## config.mk

```make
export PLATFORM = ihp-sg13g2
export DESIGN_NAME = wb_cmd_master
export DESIGN_NICKNAME = d
export VERILOG_FILES = /design/src/rtl/wb_cmd_pkg.sv /design/src/rtl/wb_cmd_master.sv
export SDC_FILE = /design/constraint.sdc
export NUM_CORES = 1
export LEC_CHECK = 0
export BUFFER_PORTS_ARGS = -buffer_cell sg13g2_buf_2
export CORE_ASPECT_RATIO = 2
export CORE_MARGIN = 20
export CORE_UTILIZATION = 35
export DETAILED_ROUTE_END_ITERATION = 16
export PLACE_DENSITY = 0.59
export SYNTH_ARGS = -nofsm -noshare
export SYNTH_HDL_FRONTEND = slang
export SYNTH_SLANG_ARGS = --single-unit
```

## constraint.sdc

```tcl
create_clock -name clk_i -period 2.39 [get_ports clk_i]
set_input_delay 0.239 -clock clk_i [delete_from_list [all_inputs] [get_ports clk_i]]
set_output_delay 0.239 -clock clk_i [all_outputs]
set_load 0.005 [all_outputs]
```

## src/rtl/wb_cmd_pkg.sv

```systemverilog
// Shared opcodes, response codes and FSM state encoding for the
// byte-command to Wishbone bridge.
package wb_cmd_pkg;

    localparam logic [7:0] OP_WRITE = 8'h01;
    localparam logic [7:0] OP_READ  = 8'h02;

    localparam logic [7:0] RSP_OK   = 8'hA5;
    localparam logic [7:0] RSP_ERR  = 8'hEE;

    typedef enum logic [2:0] {
        IDLE,
        ADDR,
        DATA,
        BUS_REQ,
        BUS_WAIT,
        RESP
    } state_t;

endpackage

```

## src/rtl/wb_cmd_master.sv

```systemverilog
// Byte-stream command decoder driving a single pipelined Wishbone B4
// transfer per command, then streaming a response back byte by byte.
module wb_cmd_master
    import wb_cmd_pkg::*;
#(
    parameter int TIMEOUT = 255
) (
    input  logic        clk_i,
    input  logic        rst_ni,
    input  logic [7:0]  cmd_data_i,
    input  logic        cmd_valid_i,
    output logic [7:0]  rsp_data_o,
    output logic        rsp_valid_o,
    input  logic        rsp_ready_i,
    output logic        overrun_o,
    output logic [31:0] wb_adr_o,
    output logic [31:0] wb_dat_o,
    input  logic [31:0] wb_dat_i,
    output logic        wb_we_o,
    output logic [3:0]  wb_sel_o,
    output logic        wb_stb_o,
    input  logic        wb_ack_i,
    output logic        wb_cyc_o,
    input  logic        wb_stall_i
);

    localparam logic [15:0] TMO_LAST = 16'(TIMEOUT - 1);

    state_t      state_q, state_d;
    logic        is_write_q;
    logic [1:0]  byte_cnt_q;
    logic [31:0] adr_q;
    logic [31:0] dat_q;
    logic [31:0] rsp_shift_q;
    logic [1:0]  rsp_left_q;
    logic [15:0] tmo_cnt_q;
    logic        overrun_q;

    logic        last_byte;
    logic        ack_ok;
    logic        tmo_hit;
    logic        op_ok;

    // An ack only counts once our strobe has been (or is being) accepted.
    assign last_byte = cmd_valid_i && (byte_cnt_q == 2'd3);
    assign ack_ok    = wb_ack_i && (((state_q == BUS_REQ) && !wb_stall_i) ||
                                    (state_q == BUS_WAIT));
    assign tmo_hit   = (tmo_cnt_q == TMO_LAST);
    assign op_ok     = (cmd_data_i == OP_WRITE) || (cmd_data_i == OP_READ);

    assign wb_adr_o   = adr_q;
    assign wb_dat_o   = dat_q;
    assign rsp_data_o = rsp_shift_q[7:0];
    assign overrun_o  = overrun_q;

    // State register.
    always_ff @(posedge clk_i or negedge rst_ni) begin
        if (!rst_ni) begin
            state_q <= IDLE;
        end else begin
            state_q <= state_d;
        end
    end

    // Next-state decode and state-derived bus/response outputs.
    always_comb begin
        state_d     = state_q;
        wb_cyc_o    = 1'b0;
        wb_stb_o    = 1'b0;
        wb_we_o     = 1'b0;
        wb_sel_o    = '0;
        rsp_valid_o = 1'b0;
        case (state_q)
            IDLE: begin
                if (cmd_valid_i) begin
                    state_d = op_ok ? ADDR : RESP;
                end
            end
            ADDR: begin
                if (last_byte) begin
                    state_d = is_write_q ? DATA : BUS_REQ;
                end
            end
            DATA: begin
                if (last_byte) begin
                    state_d = BUS_REQ;
                end
            end
            BUS_REQ: begin
                wb_cyc_o = 1'b1;
                wb_stb_o = 1'b1;
                wb_we_o  = is_write_q;
                wb_sel_o = 4'hF;
                if (ack_ok || tmo_hit) begin
                    state_d = RESP;
                end else if (!wb_stall_i) begin
                    state_d = BUS_WAIT;
                end
            end
            BUS_WAIT: begin
                wb_cyc_o = 1'b1;
                wb_we_o  = is_write_q;
                wb_sel_o = 4'hF;
                if (ack_ok || tmo_hit) begin
                    state_d = RESP;
                end
            end
            RESP: begin
                rsp_valid_o = 1'b1;
                if (rsp_ready_i && (rsp_left_q == 2'd0)) begin
                    state_d = IDLE;
                end
            end
            default: state_d = IDLE;
        endcase
    end

    // Command shift registers, timeout counter and response serializer.
    always_ff @(posedge clk_i or negedge rst_ni) begin
        if (!rst_ni) begin
            is_write_q  <= 1'b0;
            byte_cnt_q  <= '0;
            adr_q       <= '0;
            dat_q       <= '0;
            rsp_shift_q <= '0;
            rsp_left_q  <= '0;
            tmo_cnt_q   <= '0;
            overrun_q   <= 1'b0;
        end else begin
            overrun_q <= cmd_valid_i &&
                         ((state_q == BUS_REQ) || (state_q == BUS_WAIT) || (state_q == RESP));
            case (state_q)
                IDLE: begin
                    byte_cnt_q <= '0;
                    if (cmd_valid_i) begin
                        is_write_q <= (cmd_data_i == OP_WRITE);
                        if (!op_ok) begin
                            rsp_shift_q <= {24'h0, RSP_ERR};
                            rsp_left_q  <= '0;
                        end
                    end
                end
                // Little-endian fields: shifting in from the top leaves the
                // first byte in bits 7:0 after four strobes.
                ADDR: begin
                    tmo_cnt_q <= '0;
                    if (cmd_valid_i) begin
                        adr_q      <= {cmd_data_i, adr_q[31:8]};
                        byte_cnt_q <= byte_cnt_q + 2'd1;
                    end
                end
                DATA: begin
                    tmo_cnt_q <= '0;
                    if (cmd_valid_i) begin
                        dat_q      <= {cmd_data_i, dat_q[31:8]};
                        byte_cnt_q <= byte_cnt_q + 2'd1;
                    end
                end
                BUS_REQ, BUS_WAIT: begin
                    tmo_cnt_q <= tmo_cnt_q + 16'd1;
                    if (ack_ok) begin
                        rsp_shift_q <= is_write_q ? {24'h0, RSP_OK} : wb_dat_i;
                        rsp_left_q  <= is_write_q ? 2'd0 : 2'd3;
                    end else if (tmo_hit) begin
                        rsp_shift_q <= {24'h0, RSP_ERR};
                        rsp_left_q  <= '0;
                    end
                end
                RESP: begin
                    if (rsp_ready_i && (rsp_left_q != 2'd0)) begin
                        rsp_shift_q <= {8'h0, rsp_shift_q[31:8]};
                        rsp_left_q  <= rsp_left_q - 2'd1;
                    end
                end
                default: ;
            endcase
        end
    end

endmodule

```

==> summary.txt, run 1 <==
Outcome
  • Status: complete, but fails checks
  • Failing checks: max-fanout violations

Final layout
  • Layout fillers: 1704
  • Final instance area: 0.0130 sq mm
  • Antenna Cells: 0
  • Nets: 753
  • Most frequent cells in the layout: buf_2, dfrbpq_1, mux2_1
  • Area Growth Syn to Fin: 23.8%
  • Most common cell after layout, fill and taps aside: buf_2
  • Layout cell share with drive strength beyond 1: 26.3%

Clock tree
  • CTS Buf Count: 49
  • Root Driver: buf_8
  • Skew-Pair Late Insertion Delay: 0.36 ns
  • Clock Path Buffers: 3
  • # clock sinks: 121
  • Post-CTS Setup Bufs: 0
  • Clock slew at reported path FFs: 0.02 ns
  • PostCTS Resize Cnt: 0
  • CTS tree: built
  • H-tree Lvls: 5
  • Hold_buf cts: 0

Global routing
  • Vias in the first global route: 4694
  • First-pass GRT wire length: 33500 um
  • Gr ovfl total: 0
  • Initial antenna violation count: 0
  • Largest net degree at the start of global routing: 17
  • Total track usage: 6.52%

Critical path
  • Worst setup path start: state_q[1]
  • CP max stage delay: 0.30 ns
  • Worst reg-to-reg path cell count: 6
  • WS Path Type: register to output port
  • R2R Path Start: tmo_cnt_q[1]
  • Crit-path cells: buf_1 -> nand3b_1 -> o21ai_1 -> buf_1 -> and2_1 -> buf_2
  • Crit path required time: 2.15 ns
  • Reg2reg end: rsp_shift_q[23]
  • Worst setup path end: wb_we_o
  • Worst setup EP type: output port
  • Crit path launch type: register
  • Most frequent CP cell: buf_1
  • Worst path slowest cell: nand3b_1
  • Critical Path AT: 1.83 ns
  • Worst Path Max Fanout: 8
  • R2R Setup Slk: 0.58 ns

Routing
  • Avg WL per Cell: 30.4 um
  • 1st-pass router iterations: 4
  • Routed Wire Length: 21600 um
  • Post-route ant nets: 0
  • Via density: 6.15
  • DR vias: 4380
  • Residual DRC count: 0
  • Initial drt markers: 260

Logic synthesis
  • Post-Syn Area: 0.0105 sq mm
  • Flops & latches, synth: 121
  • Syn avg cell area: 20.1 sq um
  • Most used DFF post-synth: dfrbpq_1
  • Cells after synthesis: 522
  • Syn_nets: 568
  • Synthesis Warnings: 1
  • Sequential share of the synthesized area: 56.6%
  • Yosys cell types: 34

Die
  • Die H: 285 um
  • Die X-Extent: 162 um
  • Placeable Area: 0.0295 sq mm
  • N_taps: 0
  • Std cell rows: 64
  • Boundary Pins: 127
  • Die area: 0.0462 sq mm
  • Starting Density: 35.5%

Job
  • Max-cap violations: 0

STA
  • Setup TNS: 0 ns
  • Worst-margin pin slew: 0.427 ns
  • Clk_skew: 0.00762 ns
  • Final Max Tran Viols: 0
  • RSZ-0062 raised after global routing: false
  • Max-fanout violation count: 1
  • Max frequency: 0.484 GHz
  • Fin. Hold Viols: 0
  • Setup Viol. Count Final: 0
  • Final worst-path cycle share: 86.4%
  • Crit path time final: 2.07 ns
  • Relative slew slack: 83.0%

Power
  • Sequential Power Share: 46.5%
  • Switching Share: 23.0%
  • Switching Power: 2.10 mW
  • Clock power share: 30.5%
  • LEAKAGE: 1130 nW
  • Pint: 7.03 mW
  • Combinational power share: 23.1%
  • Max VDD drop: 0.00885 V
  • Power per Cell Area: 704 mW/mm^2

Placed design
  • IO Port Bufs: 126
  • Post-DP HPWL: 16700 um
  • Placer Congestion: 0.554
  • Placed Area: 0.0114 sq mm

Min path
  • Hold Path Class: input port to register
==> cells in the mapped netlist, drive strengths merged (5+ instances only) <==
master	instances	share of area (%)
dfrbpq	121	57
mux2	88	15
inv	48	2.5
o21ai	46	4.0
buf	44	5.5
nand2	37	2.6
nor2	21	1.5
a21oi	20	1.7
and2	12	1.0
nand2b	11	0.95
a22oi	10	1.0
nand3	10	0.87
nand4	8	0.83
xor2	8	1.1
nor2b	5	0.47
==> per-stage QoR <==
step | utilization, % | cells | hold slack, ns | worst slack [ns] | power (mW)
floorplan | - | 522 | 0.271 | 1.05 | 5.80
global placement | 38.8 | 656 | 0.291 | 0.590 | 6.35
detailed placement | 38.8 | 656 | 0.291 | 0.586 | 6.40
CTS | 44.0 | 712 | 0.0166 | 0.331 | 9.20
global route | 44.0 | 712 | 0.0136 | 0.135 | 9.57
finish | 44.0 | 712 | 0.0436 | 0.324 | 9.13
==> per-layer routing <==
layer | routed length [um] | global-route usage [%]
Metal5 | 0 | 0
Metal4 | 789 | 0.235
Metal3 | 10400 | 10.6
Metal2 | 10500 | 15.8
==> final cells by class <==
| cell class | count | area, sq um | share of cell area (%) |
|---|---|---|---|
| multi-input combinational | 309 | 3710 | 28.6 |
| clock buffer | 49 | 1500 | 11.6 |
| inverter | 48 | 261 | 2.01 |
| timing repair buffer | 178 | 1530 | 11.8 |
| sequential | 121 | 5930 | 45.7 |
| clock inverter | 7 | 38.1 | 0.294 |
==> power by group through the flow <==
stage          registers, mW  clock network (mW)  logic (mW)
3_5_place_dp            4.27                   0        2.12
6_report                4.24                2.78        2.11
3_3_place_gp            4.26                   0        2.09
2_1_floorplan           4.16                   0        1.64
5_1_grt                 4.33                2.91        2.33
4_1_cts                 4.26                2.81        2.14
==> flip-flops by register name, summed over array words and instances, names as in the netlist <==
| signal | cells |
|---|---|
| rsp_shift_q | 32 |
| rsp_left_q | 2 |
| byte_cnt_q | 2 |
| wb_adr_o | 32 |
| wb_dat_o | 32 |
| tmo_cnt_q | 16 |
| state_q | 3 |
| overrun_o | 1 |
| is_write_q | 1 |
==> cells by family (layout without fill, tap and decap cells) <==
logic type      after synthesis  after routing  share of synthesized area, %
simple gates                126            126                          10.8
flops                       121            121                          56.6
buf+inv                      92            282                          7.98
mux                          88             88                          15.3
compound gates               83             83                          7.65
xor+xnor                     12             12                          1.66
==> worst min path at each step <==
| stage | cells past startpoint | slack (ns) | endpoint | startpoint |
|---|---|---|---|---|
| after floorplan | 2 | 0.27 | byte_cnt_q[0] | byte_cnt_q[0] |
| after global placement | 2 | 0.29 | rsp_shift_q[30] | rsp_shift_q[30] |
| after detailed placement | 2 | 0.29 | wb_adr_o[25] | wb_adr_o[25] |
| after CTS | 3 | 0.02 | rsp_shift_q[26] | wb_dat_i[26] |
| after global routing | 3 | 0.01 | rsp_shift_q[26] | wb_dat_i[26] |
| final | 3 | 0.04 | rsp_shift_q[26] | wb_dat_i[26] |
==> critical path: cells and delay by family, from the launching register on <==
family | cells | cell delay, ns
AO/OA/AOI/OAI | 1 | 0.30
flip-flops | 1 | 0.24
buffers and inverters | 3 | 0.50
AND/OR/NAND/NOR | 2 | 0.42
Power figures use the tool's default switching activity.
==> run 2: changes to the inputs <==
--- a/config.mk
+++ b/config.mk
@@ -7,2 +7,3 @@
 export LEC_CHECK = 0
+export ABC_CLOCK_PERIOD_IN_PS = 2390
 export BUFFER_PORTS_ARGS = -buffer_cell sg13g2_buf_2
--- a/constraint.sdc
+++ b/constraint.sdc
@@ -3,2 +3,2 @@
 set_output_delay 0.239 -clock clk_i [all_outputs]
-set_load 0.005 [all_outputs]
+set_load 0.1 [all_outputs]
==> run 2 against run 1 <==
Against the previous run:
- global-route usage down 0.052 points
- flip-flop and latch count unchanged
- die area unchanged
- core utilization up 0.13 points
- non-clock buffer count up 6
- the flow still finishes with violations (max-fanout violations)
- power up 23%
- sequential share of layout area down 0.13 points
- clock power about the same
- final area up 0.29%
- clock skew down 0.0025 ns
- combinational power up 98%
- clock-buffer cell count unchanged
==> summary.txt, run 2 (synthesis gave the netlist of run 1 again) <==
Clock tree
  • PostCTS Resize Cnt: 0 (unchanged)
  • Clock Path Buffers: 3 (unchanged)
  • Skew-Pair Late Insertion Delay: 0.37 ns (about the same)
  • # clock sinks: 121 (unchanged)
  • Hold_buf cts: 0 (unchanged)
  • Root Driver: buf_8
  • CTS tree: built
  • CTS Buf Count: 49 (unchanged)
  • Clock slew at reported path FFs: 0.02 ns (about the same)
  • Post-CTS Setup Bufs: 0 (unchanged)
  • H-tree Lvls: 5 (unchanged)

Final layout
  • Most frequent cells in the layout: buf_2, dfrbpq_1, mux2_1
  • Final instance area: 0.0130 sq mm (+0.29%)
  • Most common cell after layout, fill and taps aside: buf_2
  • Antenna Cells: 0 (unchanged)
  • Nets: 759 (+0.80%)
  • Layout cell share with drive strength beyond 1: 25.6% (-0.64 points)
  • Area Growth Syn to Fin: 24.2%
  • Final cell count without fillers: 718 (+0.84%)
  • Fin util: 44.1% (+0.13 points)

Routing
  • Residual DRC count: 0 (unchanged)
  • Avg WL per Cell: 30.3 um (-0.31%)
  • 1st-pass router iterations: 4 (unchanged)
  • Via density: 6.09 (-0.95%)
  • Metal4 Wirelength: 532 um (-33%)
  • DR vias: 4375 (-0.11%)
  • Post-route ant nets: 0 (unchanged)
  • Top sig layer: Metal4
  • Metal3 Routed Length: 10300 um (-0.91%)
  • Initial drt markers: 164 (-37%)
  • Routed Wire Length: 21700 um (+0.53%)
  • WL Metal2: 10900 um (+4.4%)

Critical path
  • Worst Path Max Fanout: 8 (unchanged)
  • Crit path launch type: register
  • Worst setup EP type: output port
  • Crit path required time: 2.15 ns (about the same)
  • R2R Path Start: state_q[1]
  • Critical Path AT: 1.71 ns (-0.12 ns)
  • Worst setup path start: state_q[2]
  • WS Path Type: register to output port

Die
  • Placeable Area: 0.0295 sq mm (unchanged)
  • Die X-Extent: 162 um (unchanged)
  • Std cell rows: 64 (unchanged)
  • Boundary Pins: 127 (unchanged)
  • Die area: 0.0462 sq mm (unchanged)
  • Starting Density: 35.5% (unchanged)
  • Die H: 285 um (unchanged)
  • N_taps: 0 (unchanged)

STA
  • Worst-margin pin slew: 0.381 ns (-0.0459 ns)
  • Fin. Hold Viols: 0 (unchanged)
  • Clk_skew: 0.00516 ns (-0.00246 ns)
  • Crit path time final: 1.95 ns (-0.119 ns)
  • Post-route setup slack: 0.444 ns (+0.119 ns)
  • Relative slew slack: 84.8% (+1.8 points)
  • Setup TNS: 0 ns (unchanged)
  • Worst hold slack: 0.0423 ns (-0.00125 ns)
  • RSZ-0062 raised after global routing: false
  • Final Max Tran Viols: 0 (unchanged)
  • Final worst-path cycle share: 81.4% (-5.0 points)
  • Max frequency: 0.514 GHz (+6.1%)
  • Max-fanout violation count: 1 (unchanged)
  • Setup Viol. Count Final: 0 (unchanged)

Min path
  • Start point of the worst hold path: wb_dat_i[28]
  • Hold Path Class: input port to register

Outcome
  • Failing checks: max-fanout violations
  • Status: complete, but fails checks

Global routing
  • Gr ovfl total: 0 (unchanged)
  • Largest net degree at the start of global routing: 17 (unchanged)
  • Vias in the first global route: 4636 (-1.2%)
  • Initial antenna violation count: 0 (unchanged)
  • First-pass GRT wire length: 32800 um (-1.9%)
  • Total track usage: 6.47% (-0.052 points)

Placed design
  • Post-DP HPWL: 16700 um (about the same)
  • Placer Congestion: 0.553 (-0.14%)
  • Place WS: 0.546 ns (-0.0405 ns)
  • Cells after DPL: 662 (+0.91%)
  • IO Port Bufs: 126 (unchanged)
  • Placed Area: 0.0115 sq mm (+0.33%)

Power
  • Max VDD drop: 0.00866 V (-2.2%)
  • Power per Cell Area: 861 mW/mm^2 (+22%)
  • LEAKAGE: 1120 nW (-0.87%)
  • Tot Pwr: 11.2 mW (+23%)

Job
  • Max-cap violations: 0 (unchanged)
run 2: per-layer routing:
metal   global-route usage [%]  up-vias
Metal5                       0        -
Metal4                   0.166        0
Metal3                    10.5       96
Metal2                    15.8     2028
Metal1                       -     2251
run 2: worst max-delay path, stage by stage, from the launching register on:
cell,delay [ns]
dfrbpq_1,0.21
nand3b_1,0.31
o21ai_1,0.18
buf_1,0.21
buf_1,0.18
buf_2,0.25
run 2: path summary, 6_finish.rpt:
check | end | slack [ns] | cells past startpoint
min in group asynchronous | tmo_cnt_q[5] | 0.09 | 1
worst max register to register | rsp_shift_q[14] | 0.58 | 8
worst min register to register | rsp_shift_q[24] | 0.30 | 2
worst min-delay path | rsp_shift_q[28] | 0.04 | 3
worst max-delay path | wb_sel_o[1] | 0.44 | 5
max in group asynchronous | wb_dat_o[12] | 1.52 | 4
run 2: report_power, final:
part,internal (mW),switching [mW]
clock,1.99,0.790
combinational,1.18,2.99
sequential,3.89,0.364
total,7.06,4.14
run 2: cell type report:
cell class                 count  area [sq um]
fill                        1754         16500
clock inverter                 7          38.1
clock buffer                  49          1500
inverter                      48           261
multi-input combinational    309          3710
timing repair buffer         184          1570
sequential                   121          5930
==> run 3: changes to the inputs <==
Settings changed: ABC_CLOCK_PERIOD_IN_PS 2390 to 1800.
Clock period 2.39 ns to 1.8 ns, I/O delays scaled along.
==> run 3 against run 2 <==
Against the previous run:
- via count shrank 0.59%
- largest power group unchanged
- first-iteration DRC count grew 42%
- clock skew grew 0.0020 ns
- non-clock buffer count grew 14
- routed wire length shrank 1.5%
- the run still ends with max-fanout violations unresolved
- final cell count grew 1.9%
- clock-buffer cell count is the same
==> summary.txt, run 3 (synthesis gave the netlist of run 1 again) <==
Global routing
  • First-pass GRT wire length: 32700 um (-0.51%)
  • Vias in the first global route: 4679 (+0.93%)
  • Initial antenna violation count: 0 (unchanged)
  • Total track usage: 6.31% (-0.15 points)
  • Gr ovfl total: 0 (unchanged)
  • Largest net degree at the start of global routing: 17 (unchanged)

Critical path
  • Crit path launch type: register
  • Worst Path Max Fanout: 8 (unchanged)
  • Critical Path AT: 1.91 ns (+0.20 ns)
  • Crit path required time: 2.04 ns (-0.11 ns)
  • WS Path Type: register to register
  • Worst setup EP type: register

Die
  • Placeable Area: 0.0295 sq mm (unchanged)
  • Die area: 0.0462 sq mm (unchanged)
  • Die X-Extent: 162 um (unchanged)
  • Boundary Pins: 127 (unchanged)
  • N_taps: 0 (unchanged)
  • Std cell rows: 64 (unchanged)
  • Die H: 285 um (unchanged)
  • Starting Density: 35.5% (unchanged)

STA
  • Post-route setup slack: 0.133 ns (-0.311 ns)
  • Max frequency: 0.600 GHz
  • Worst-margin pin slew: 0.286 ns (-0.0952 ns)
  • Setup Viol. Count Final: 0 (unchanged)
  • Setup TNS: 0 ns (unchanged)
  • Fin. Hold Viols: 0 (unchanged)
  • RSZ-0062 raised after global routing: false
  • Final Max Tran Viols: 0 (unchanged)
  • Crit path time final: 1.67 ns
  • Relative slew slack: 88.6% (+3.8 points)
  • Final worst-path cycle share: 92.6%
  • Clk_skew: 0.00718 ns (+0.00202 ns)
  • Max-fanout violation count: 1 (unchanged)

Final layout
  • Nets: 773 (+1.8%)
  • Final cell count without fillers: 732 (+1.9%)
  • Fin util: 44.8% (+0.73 points)
  • Most frequent cells in the layout: buf_2, dfrbpq_1, mux2_1
  • Layout cell share with drive strength beyond 1: 26.0% (+0.33 points)
  • Antenna Cells: 0 (unchanged)
  • Area Growth Syn to Fin: 26.2%
  • Most common cell after layout, fill and taps aside: buf_2

Routing
  • 1st-pass router iterations: 4 (unchanged)
  • Residual DRC count: 0 (unchanged)
  • DR vias: 4349 (-0.59%)
  • Initial drt markers: 233 (+42%)
  • Avg WL per Cell: 29.2 um (-3.4%)
  • Post-route ant nets: 0 (unchanged)
  • Routed Wire Length: 21400 um (-1.5%)
  • Via density: 5.94 (-2.5%)

Power
  • Power per Cell Area: 1130 mW/mm^2 (+31%)
  • Clock power share: 24.8% (about the same)
  • Pint: 9.41 mW (+33%)
  • LEAKAGE: 1120 nW (-0.44%)
  • Switching Share: 36.9% (-0.041 points)
  • Sequential Power Share: 37.9% (about the same)
  • Max VDD drop: 0.0123 V (+42%)
  • Tot Pwr: 14.9 mW (+33%)
  • Switching Power: 5.51 mW (+33%)
  • Combinational power share: 37.4% (+0.2 points)

Placed design
  • Place WS: 0.140 ns (-0.406 ns)
  • Placer Congestion: 0.539 (-2.5%)
  • Cells after DPL: 666 (+0.60%)
  • Post-DP HPWL: 16400 um (-1.6%)
  • IO Port Bufs: 126 (unchanged)

Clock tree
  • # clock sinks: 121 (unchanged)
  • CTS tree: built
  • Clock Path Buffers: 3 (unchanged)
  • CTS Buf Count: 49 (unchanged)
  • H-tree Lvls: 5 (unchanged)
  • Clock slew at reported path FFs: 0.02 ns (about the same)
  • Root Driver: buf_8
  • Skew-Pair Late Insertion Delay: 0.36 ns (about the same)

Outcome
  • Status: complete, but fails checks
  • Failing checks: max-fanout violations

Job
  • Max-cap violations: 0 (unchanged)

Min path
  • Hold Path Class: input port to register
run 3: cell types whose count changed in the layout (fill, tap and decap cells not counted), sizes merged:
cell / before / now
buf: 233 / 238
dlygate4sd3: 0 / 9
run 3: final timing paths:
path	start	to	slack (ns)	depth (start not counted)
setup / recovery	tmo_cnt_q[1]	rsp_shift_q[12]	0.13	7
hold / removal	cmd_data_i[5]	wb_adr_o[29]	0.04	2
setup reg to reg	tmo_cnt_q[1]	rsp_shift_q[12]	0.13	7
hold reg to reg	wb_adr_o[25]	wb_adr_o[25]	0.30	2
max in group asynchronous	rst_ni	wb_dat_o[16]	1.20	3
min in group asynchronous	rst_ni	tmo_cnt_q[4]	0.09	1
run 3: final cells by class:
class	instances	area, sq um
fill	1720	16300
inverter	48	261
clock inverter	7	38.1
clock buffer	49	1500
multi-input combinational	309	3710
timing repair buffer	198	1780
sequential	121	5930
run 3: repair_timing:
item	4_1_cts	5_1_grt
hold endpoints to repair	9	0
setup buffers	1	0
endpoints found under the setup margin	1	6
hold buffers	9	0
pin swaps	1	0
gates resized for setup	0	2
run 3: power groups by stage:
| stage | logic (mW) | clock network (mW) | registers [mW] |
|---|---|---|---|
| detailed placement | 5.57 | 0 | 5.69 |
| finish | 5.58 | 3.69 | 5.65 |
| global placement | 5.54 | 0 | 5.66 |
| CTS | 5.61 | 3.72 | 5.67 |
| floorplan | 2.66 | 0 | 7.76 |
| global route | 5.85 | 3.86 | 5.76 |
run 3: worst max-delay path, cell delays in order (launching register included):
cell	delay (ns)
dfrbpq_1	0.23
nand4_1	0.19
nor4_2	0.25
a22oi_1	0.14
nor4_2	0.17
buf_2	0.16
buf_1	0.21
mux2_1	0.20
run 3: routing by layer:
layer,track usage [%],wire [um]
Metal2,15.4,10800
Metal3,10.4,10200
Metal4,0,409
Metal5,0,0
run 3: per-stage QoR:
step	instance area [sq um]	hold slack, ns
5_1_grt	13200	0.00621
4_1_cts	13200	0.0171
2_1_floorplan	10500	0.259
6_report	13200	0.0378
3_3_place_gp	11500	0.289
3_5_place_dp	11500	0.293
